===== config.mk =====
export PLATFORM = ihp-sg13g2
export DESIGN_NAME = lsu_wb_ctrl
export DESIGN_NICKNAME = d
export VERILOG_FILES = /design/src/rtl/lsu_wb_ctrl.sv
export SDC_FILE = /design/constraint.sdc
export NUM_CORES = 1
export LEC_CHECK = 0
export ABC_AREA = 0
export BUFFER_PORTS_ARGS = -buffer_cell sg13g2_buf_2
export CORE_MARGIN = 20
export CORE_UTILIZATION = 40
export CTS_CLUSTER_DIAMETER = 200
export CTS_CLUSTER_SIZE = 5
export DETAILED_ROUTE_END_ITERATION = 10
export GPL_ROUTABILITY_DRIVEN = 0
export GPL_TIMING_DRIVEN = 0
export PLACE_DENSITY = 0.76
export SYNTH_ARGS = -nofsm -noshare
export SYNTH_HDL_FRONTEND = slang
export SYNTH_SLANG_ARGS = --single-unit

===== constraint.sdc =====
create_clock -name clk_i -period 1.4 [get_ports clk_i]
set_input_delay 0.14 -clock clk_i [delete_from_list [all_inputs] [get_ports clk_i]]
set_output_delay 0.14 -clock clk_i [all_outputs]
set_load 0.03 [all_outputs]

===== src/rtl/lsu_wb_ctrl.sv =====
// lsu_wb_ctrl: load/store unit Wishbone classic master; LSU_TIMEOUT_EN enables the bus timeout abort
module lsu_wb_ctrl #(
  parameter int TIMEOUT_CYCLES = 255
) (
  input  logic        clk_i,
  input  logic        rst_i,
  input  logic        req_valid_i,
  input  logic        req_we_i,
  input  logic [31:0] addr_i,
  input  logic [31:0] wdat_i,
  input  logic [3:0]  sel_i,
  input  logic        mis_i,
  input  logic        flush_i,
  output logic        stall_o,
  output logic        done_o,
  output logic [31:0] rdat_o,
  output logic        fault_o,
  output logic        wb_cyc_o,
  output logic        wb_stb_o,
  output logic        wb_we_o,
  output logic [31:0] wb_adr_o,
  output logic [31:0] wb_dat_o,
  output logic [3:0]  wb_sel_o,
  input  logic [31:0] wb_dat_i,
  input  logic        wb_ack_i,
  input  logic        wb_err_i
);
  typedef enum logic [1:0] {IDLE, ACCESS, RESP, DRAIN} state_t;
  state_t state, state_d;
  logic we, fault, go, busy, to, fin;
  logic [31:0] adr, dat, rdat;
  logic [3:0] sel;
  assign go = state == IDLE && req_valid_i && !mis_i && !flush_i;
  assign busy = state == ACCESS || state == DRAIN;
`ifdef LSU_TIMEOUT_EN
  localparam int CW = $clog2(TIMEOUT_CYCLES + 1);
  localparam logic [CW-1:0] TMAX = CW'(TIMEOUT_CYCLES - 1);
  logic [CW-1:0] cnt;
  always_ff @(posedge clk_i)
    cnt <= (rst_i || !busy) ? '0 : cnt + 1'b1;
  assign to = busy && cnt == TMAX;
`else
  assign to = 1'b0;
`endif
  assign fin = wb_ack_i || wb_err_i || to;
  always_comb begin
    state_d = state;
    state_d = state == IDLE   ? (go ? ACCESS : IDLE) :
              state == ACCESS ? (fin ? RESP : flush_i ? DRAIN : ACCESS) :
              state == DRAIN  ? (fin ? IDLE : DRAIN) : IDLE;
  end
  always_ff @(posedge clk_i) begin
    if (rst_i) begin
      state <= IDLE;
      adr   <= '0;
      dat   <= '0;
      sel   <= '0;
      we    <= 1'b0;
      rdat  <= '0;
      fault <= 1'b0;
    end else begin
      state <= state_d;
      fault <= state == ACCESS && (wb_err_i || (to && !wb_ack_i));
      if (go) begin
        adr <= {addr_i[31:2], 2'b00};
        dat <= wdat_i;
        sel <= sel_i;
        we  <= req_we_i;
      end
      if (state == ACCESS && wb_ack_i) rdat <= wb_dat_i;
    end
  end
  assign stall_o  = !rst_i && (go || busy);
  assign done_o   = state == RESP;
  assign fault_o  = fault;
  assign rdat_o   = rdat;
  assign wb_cyc_o = busy;
  assign wb_stb_o = busy;
  assign wb_we_o  = busy && we;
  assign wb_adr_o = adr;
  assign wb_dat_o = dat;
  assign wb_sel_o = sel;
endmodule


==> load_flow_metrics.sql, run 1 <==
INSERT INTO impl_metrics (metric_group, metric, value, unit) VALUES
('placed_design', 'dp_hpwl', '17.2', 'mm'),
('floorplan', 'core', '22100', 'um^2'),
('yosys', 'ys_warn_count', '1', ''),
('worst_setup_path', 'slowest_delay', '0.22', 'ns'),
('cells_and_area', 'n_antenna_cell', '0', ''),
('cells_and_area', 'flow.area_growth_from_synthesis', '41.0', '%'),
('worst_setup_path', 'cp-end-kind', 'register', ''),
('clock_network', 'clock-root-buffer', 'sg13g2_buf_8', ''),
('yosys', 'synthesis.area', '9090', 'um^2'),
('clock_network', 'clkTransAtPathRegs', '0.03', 'ns'),
('detailed_routing', 'post_drt_wl_per_cell', '25.9', 'um'),
('outcome', 'status', 'finished with violations', ''),
('placed_design', 'placedCellCount', '760', ''),
('sta', 'setup-tns-final', '0', 'ns'),
('grt', 'grt_pass1_wl', '30.6', 'mm'),
('worst_setup_path', 'worst_endpoint_required_time', '1.58', 'ns'),
('yosys', 'post_synth_and_or_nand_nor_area_fraction', '18.2', '%'),
('worst_setup_path', 'timing.critical_path.arrival', '1.48', 'ns'),
('sta', 'final_period_minus_worst_setup_slack', '1.30', 'ns'),
('worst_setup_path', 'reg2reg_setup_slack', '0.1', 'ns'),
('cells_and_area', 'number_of_cells_in_the_finished_layout_apart_from_fillers', '791', ''),
('yosys', 'synth_top_flop_cell', 'sg13g2_dfrbpq_1', ''),
('sta', 'final_cycle_share', '92.9', '%'),
('cells_and_area', 'n_fill_cell', '1168', ''),
('clock_network', 'tritoncts', 'done', ''),
('power', 'power.density_cell_area', '567', 'nW/um^2'),
('floorplan', 'initial_core_util', '41.0', '%'),
('grt', 'grt_pass1_vias', '4254', ''),
('detailed_routing', 'drt_pass1_iterations', '4', ''),
('sta', 'timing_worst_slew_pin_value', '0.242', 'ns'),
('yosys', 'yosys_register_bits', '102', ''),
('yosys', 'syn_avg_cell_area', '21.5', 'um^2'),
('sta', 'worst_slew_margin_relative_to_its_limit', '90.4', '%'),
('worst_setup_path', 'reg2reg_from', 'state[0]', ''),
('worst_setup_path', 'worst-setup-path-type', 'reg -> reg', ''),
('flow_run', 'max_cap_viols', '0', ''),
('detailed_routing', 'drtIter0Drc', '88', ''),
('detailed_routing', 'wl_final', '20.5', 'mm'),
('yosys', 'synth_comb_area_leader', 'multiplexers', ''),
('floorplan', 'floorplan.tapcells', '0', ''),
('yosys', 'synthDistinctLibCells', '23', ''),
('clock_network', 'ctsLongestPathBuffers', '2', ''),
('cells_and_area', 'drive_gt1_share', '33.5', '%'),
('power', 'leakage_power_total', '0.681', 'uW'),
('worst_setup_path', 'worst_path_max_delay_cell', 'sg13g2_mux2_1', ''),
('floorplan', 'design.portCount', '214', ''),
('clock_network', 'worst_skew_pair_latency', '0.30', 'ns'),
('grt', 'grt_antenna_before_repair', '0', ''),
('worst_setup_path', 'path_cells', 'buf_8 -> nor4_2 -> buf_8 -> buf_2 -> buf_8 -> buf_1 -> mux2_1', ''),
('yosys', 'yosys-mux-area-fraction', '19.9', '%'),
('sta', 'max_fanout_violation_count', '1', ''),
('detailed_routing', 'drc', '0', ''),
('worst_setup_path', 'top_delay_family_on_crit_path', 'buffers and inverters', ''),
('yosys', 'synthCells', '422', ''),
('worst_setup_path', 'critical_path.n_buffers_inverters', '5', ''),
('worst_setup_path', 'cp_common_cell', 'sg13g2_buf_8', ''),
('worst_hold_path', 'whs_path_depth', '4', ''),
('outcome', 'failed_checks', 'fanout limit', ''),
('detailed_routing', 'viasPerCell', '4.76', ''),
('floorplan', 'num_rows', '39', ''),
('worst_hold_path', 'start_point_of_the_worst_hold_path', 'wb_ack_i', ''),
('worst_setup_path', 'timing.rr.end', 'wb_dat_o[28]', ''),
('worst_setup_path', 'critical_path_depth', '7', ''),
('grt', 'grt_usage', '7.62', '%'),
('floorplan', 'die_height', '191', 'um'),
('floorplan', 'die-area', '36400', 'um^2'),
('worst_hold_path', 'holdCritPathClass', 'in -> reg', ''),
('sta', 'rsz_0062_raised_after_global_routing', 'false', ''),
('clock_network', 'clkSinkCount', '102', ''),
('yosys', 'post_synth_xor_area_fraction', '0', '%'),
('sta', 'worst_hold_margin', '0.0786', 'ns');
## registers in the layout, summed over array words and instances, names as in the netlist
| register | count |
|---|---|
| state | 2 |
| wb_dat_o | 32 |
| we | 1 |
| wb_adr_o | 30 |
| rdat_o | 32 |
| wb_sel_o | 4 |
| fault_o | 1 |
## placed cells by master, fill, tap and decap left out, types with 2 or more instances in the layout
cell	synthesis	routed
sg13g2_buf_2	10	219
sg13g2_nor2b_1	168	168
sg13g2_dfrbpq_1	102	102
sg13g2_tiehi	1	102
sg13g2_mux2_1	92	92
sg13g2_buf_1	12	37
sg13g2_buf_16	4	20
sg13g2_buf_8	9	12
sg13g2_inv_1	2	12
sg13g2_mux2_2	7	7
sg13g2_buf_4	1	4
sg13g2_a21oi_1	2	2
sg13g2_nor3_1	2	2
sg13g2_tielo	1	2
## final cells by class
cell class	count	area (um^2)	share of cell area (%)
multi-input cells	280	3480	27.1
inverters	2	10.9	0.0849
plain buffers	36	586	4.57
repair buffers	240	2180	17.0
clock buffers	17	749	5.85
clock inverters	10	54.4	0.425
tie cells	104	755	5.89
flip-flops and latches	102	5000	39.0
## stage by stage
| step | setup WS (ns) | cell area, um^2 | util [%] |
|---|---|---|---|
| 6_report | 0.0988 | 12800 | 57.9 |
| 3_5_place_dp | -0.314 | 11900 | 53.8 |
| 4_1_cts | 0.000928 | 12700 | 57.6 |
| 5_1_grt | 0.00516 | 12800 | 57.9 |
| 2_1_floorplan | 0.340 | 9830 | - |
| 3_3_place_gp | 0.348 | 11700 | 52.9 |
## per-layer routing
layer	track usage [%]	vias up	routed length [um]
Metal4	0	0	202
Metal5	0	-	0
Metal2	18.2	1653	10600
Metal1	-	2081	-
Metal3	12.8	34	9630
## what timing repair did
| item | 4_1_cts | 5_1_grt |
|---|---|---|
| gates resized for setup | 5 | 4 |
| setup buffers | 0 | 3 |
| setup endpoints to repair | 30 | 24 |
| hold endpoints to repair | 1 | 0 |
| hold buffers | 1 | 0 |
## cells in the mapped netlist (2+ instances only)
library cell	n	area, um^2
sg13g2_a21oi_1	2	18.1
sg13g2_buf_1	12	87.1
sg13g2_buf_16	4	181
sg13g2_buf_2	10	90.7
sg13g2_buf_8	9	212
sg13g2_dfrbpq_1	102	5000
sg13g2_inv_1	2	10.9
sg13g2_mux2_1	92	1670
sg13g2_mux2_2	7	140
sg13g2_nor2b_1	168	1520
sg13g2_nor3_1	2	18.1
## how the worst max path moves through the flow
stage / from / to
floorplan: state[0] / wb_dat_o[5]
detailed placement: state[0] / wb_dat_o[6]
finish: state[0] / wb_dat_o[28]
global route: state[0] / wb_dat_o[14]
CTS: state[0] / wb_dat_o[6]
global placement: state[0] / wb_dat_o[5]
## logic make-up after synthesis
| family | Yosys count |
|---|---|
| AO/OA/AOI/OAI | 2 |
| buffers and inverters | 38 |
| flip-flops | 102 |
| multiplexers | 99 |
| other | 2 |
| AND/OR/NAND/NOR | 179 |
## where the power goes
group          switching (uW)  internal, uW  total, uW
Combinational             276           320        596
Sequential               24.0          4040       4070
Clock                     870          1730       2600
Total                    1170          6100       7270
## worst min-delay path: stages
cell            delay [ns]
sg13g2_buf_2          0.07
sg13g2_nor2_1         0.05
sg13g2_nand2_1        0.04
sg13g2_a21oi_1        0.05
Note: power is estimated with default switching activity, not from simulation.
==> run 2, diff against run 1 <==
- PLACE_DENSITY: 0.76 -> 0.71
==> load_flow_metrics.sql, run 2 (synthesis gave the netlist of run 1 again) <==
INSERT INTO impl_metrics (metric_group, metric, value, unit) VALUES
('outcome', 'status', 'finished with violations', ''),
('outcome', 'failed_checks', 'fanout limit', ''),
('power', 'internal_power', '6090', 'uW'),
('grt', 'grt_antenna_before_repair', '0', ''),
('sta', 'timing_worst_slew_pin_value', '0.249', 'ns'),
('clock_network', 'clkSinkCount', '102', ''),
('clock_network', 'clock-root-buffer', 'sg13g2_buf_8', ''),
('clock_network', 'clkTransAtPathRegs', '0.03', 'ns'),
('power', 'power_frac_seq', '56.0', '%'),
('clock_network', 'h-tree-depth', '4', ''),
('sta', 'final_cycle_share', '90.6', '%'),
('sta', 'final_period_minus_worst_setup_slack', '1.27', 'ns'),
('clock_network', 'tritoncts.num_buffers', '17', ''),
('flow_run', 'max_cap_viols', '0', ''),
('sta', 'fin_skew', '0.00194', 'ns'),
('placed_design', 'dp_hpwl', '17.3', 'mm'),
('detailed_routing', 'drtIter0Drc', '139', ''),
('sta', 'timing_hold_violations_final', '0', ''),
('grt', 'grt_overflow', '0', ''),
('sta', 'max_fanout_violation_count', '1', ''),
('detailed_routing', 'antenna_violating_nets_post_route', '0', ''),
('detailed_routing', 'dr_wl_metal3', '9.80', 'mm'),
('cells_and_area', 'layout_commonest_cell', 'sg13g2_buf_2', ''),
('power', 'power.share.combinational', '8.2', '%'),
('worst_setup_path', 'cp-end-kind', 'register', ''),
('worst_setup_path', 'critical_path.max_fanout', '8', ''),
('floorplan', 'die_width', '191', 'um'),
('detailed_routing', 'viasPerCell', '4.66', ''),
('power', 'switching_share', '16.1', '%'),
('power', 'ir_drop', '5900', 'uV'),
('clock_network', 'postCtsSetupRepairBufs', '0', ''),
('grt', 'grt_max_degree', '17', ''),
('sta', 'timing.final.max_slew_violations', '0', ''),
('floorplan', 'design.portCount', '214', ''),
('floorplan', 'initial_core_util', '41.0', '%'),
('power', 'post-layout-total-power', '7270', 'uW'),
('worst_setup_path', 'worst_endpoint_required_time', '1.57', 'ns'),
('floorplan', 'die_height', '191', 'um'),
('power', 'switching_power', '1170', 'uW'),
('grt', 'grt_pass1_vias', '4162', ''),
('detailed_routing', 'wl_final', '20.6', 'mm'),
('detailed_routing', 'post_drt_wl_per_cell', '26.2', 'um'),
('cells_and_area', 'flow.area_growth_from_synthesis', '40.6', '%'),
('clock_network', 'ctsLongestPathBuffers', '2', ''),
('placed_design', 'placement.io_buffers', '208', ''),
('sta', 'rsz_0062_raised_after_global_routing', 'false', ''),
('power', 'power.density_cell_area', '569', 'nW/um^2'),
('sta', 'worst_slew_margin_relative_to_its_limit', '90.0', '%'),
('worst_setup_path', 'setup.worst_path.start_class', 'register', ''),
('floorplan', 'die-area', '36400', 'um^2'),
('detailed_routing', 'drc', '0', ''),
('cells_and_area', 'final_nets', '888', ''),
('floorplan', 'floorplan.tapcells', '0', ''),
('detailed_routing', 'drt_pass1_iterations', '4', ''),
('detailed_routing', 'metal4RoutedLength', '30', 'um'),
('cells_and_area', 'n_antenna_cell', '0', ''),
('worst_hold_path', 'holdCritPathClass', 'in -> reg', ''),
('cells_and_area', 'commonest_cells_after_routing_fill_and_taps_aside', 'sg13g2_buf_2 (218), sg13g2_nor2b_1 (168), sg13g2_dfrbpq_1 (102), sg13g2_tiehi (102), sg13g2_mux2_1 (92)', ''),
('worst_setup_path', 'worst-setup-path-type', 'reg -> reg', ''),
('cells_and_area', 'drive_gt1_share', '33.4', '%'),
('floorplan', 'core', '22100', 'um^2'),
('clock_network', 'tritoncts', 'done', ''),
('detailed_routing', 'dr_total_vias', '3675', ''),
('power', 'leakage_power_total', '0.677', 'uW'),
('cells_and_area', 'n_fill_cell', '1177', ''),
('sta', 'worst_hold_margin', '0.0980', 'ns'),
('sta', 'finalSetupViolCount', '0', ''),
('grt', 'grt_usage', '7.65', '%'),
('sta', 'max_freq', '788', 'MHz'),
('power', 'power_share_of_the_clock_group', '35.8', '%'),
('grt', 'grt_pass1_wl', '30.7', 'mm'),
('floorplan', 'num_rows', '39', ''),
('worst_setup_path', 'timing.critical_path.arrival', '1.44', 'ns'),
('detailed_routing', 'route.layer.metal2.wl', '10.8', 'mm'),
('clock_network', 'worst_skew_pair_latency', '0.29', 'ns');
-- run 2: worst max-delay path, cell delays in order, from the launching register on --
cell and delay (ns):
sg13g2_dfrbpq_1 0.21, sg13g2_buf_8 0.10, sg13g2_nor4_2 0.16, sg13g2_buf_8 0.13
sg13g2_buf_16 0.07, sg13g2_buf_8 0.09, sg13g2_buf_16 0.08, sg13g2_buf_4 0.12
sg13g2_mux2_1 0.18
-- run 2: per-stage QoR --
step                      util, %  area, um^2  setup WS (ns)  TNS (ns)  cells
final                        57.7       12800          0.132         0    788
after global routing         57.7       12800         0.0546         0    788
after CTS                    57.6       12800        0.00720         0    788
after detailed placement     53.8       11900         -0.343     -8.11    760
after global placement       52.9       11700          0.345         0    732
after floorplan                 -        9830          0.340         0    524
-- run 2: layer usage --
metal	vias to the layer above	global-route usage (%)	share of wire, %
Metal1	2075	-	-
Metal2	1588	18.1	52
Metal3	12	13.1	48
Metal4	0	0	0.15
Metal5	-	0	0
-- run 2: worst paths after layout --
path / startpoint / cells after the start / to / slack, ns
worst max-delay path: state[0] / 8 / wb_adr_o[27] / 0.13
worst min-delay path: wb_ack_i / 4 / state[0] / 0.1
worst max register to register: state[0] / 8 / wb_adr_o[27] / 0.13
worst min register to register: state[1] / 2 / fault_o / 0.33
-- run 2: cell type report --
cell class	instances	area (um^2)	share of cell area, %
Clock inverter	10	54.4	0.426
Timing Repair Buffer	237	2140	16.8
Tie cell	104	755	5.91
Inverter	2	10.9	0.0852
Multi-Input combinational cell	280	3480	27.2
Sequential cell	102	5000	39.1
Clock buffer	17	749	5.87
Buffer	36	586	4.59
-- run 2: power groups by stage --
stage / Sequential (uW) / Clock (uW) / Combinational (uW)
after floorplan: 4170 / 0 / 296
after global placement: 4100 / 0 / 562
after detailed placement: 4110 / 0 / 587
after CTS: 4070 / 2680 / 592
after global routing: 4070 / 2780 / 641
final: 4070 / 2600 / 593
-- run 2: repair_timing --
action                                 CTS  global route
setup endpoints to repair               31            24
endpoints found under the hold margin    1             0
pin swaps                                0             0
hold buffers                             1             0
resized for setup                        7             2
gates cloned                             0             0
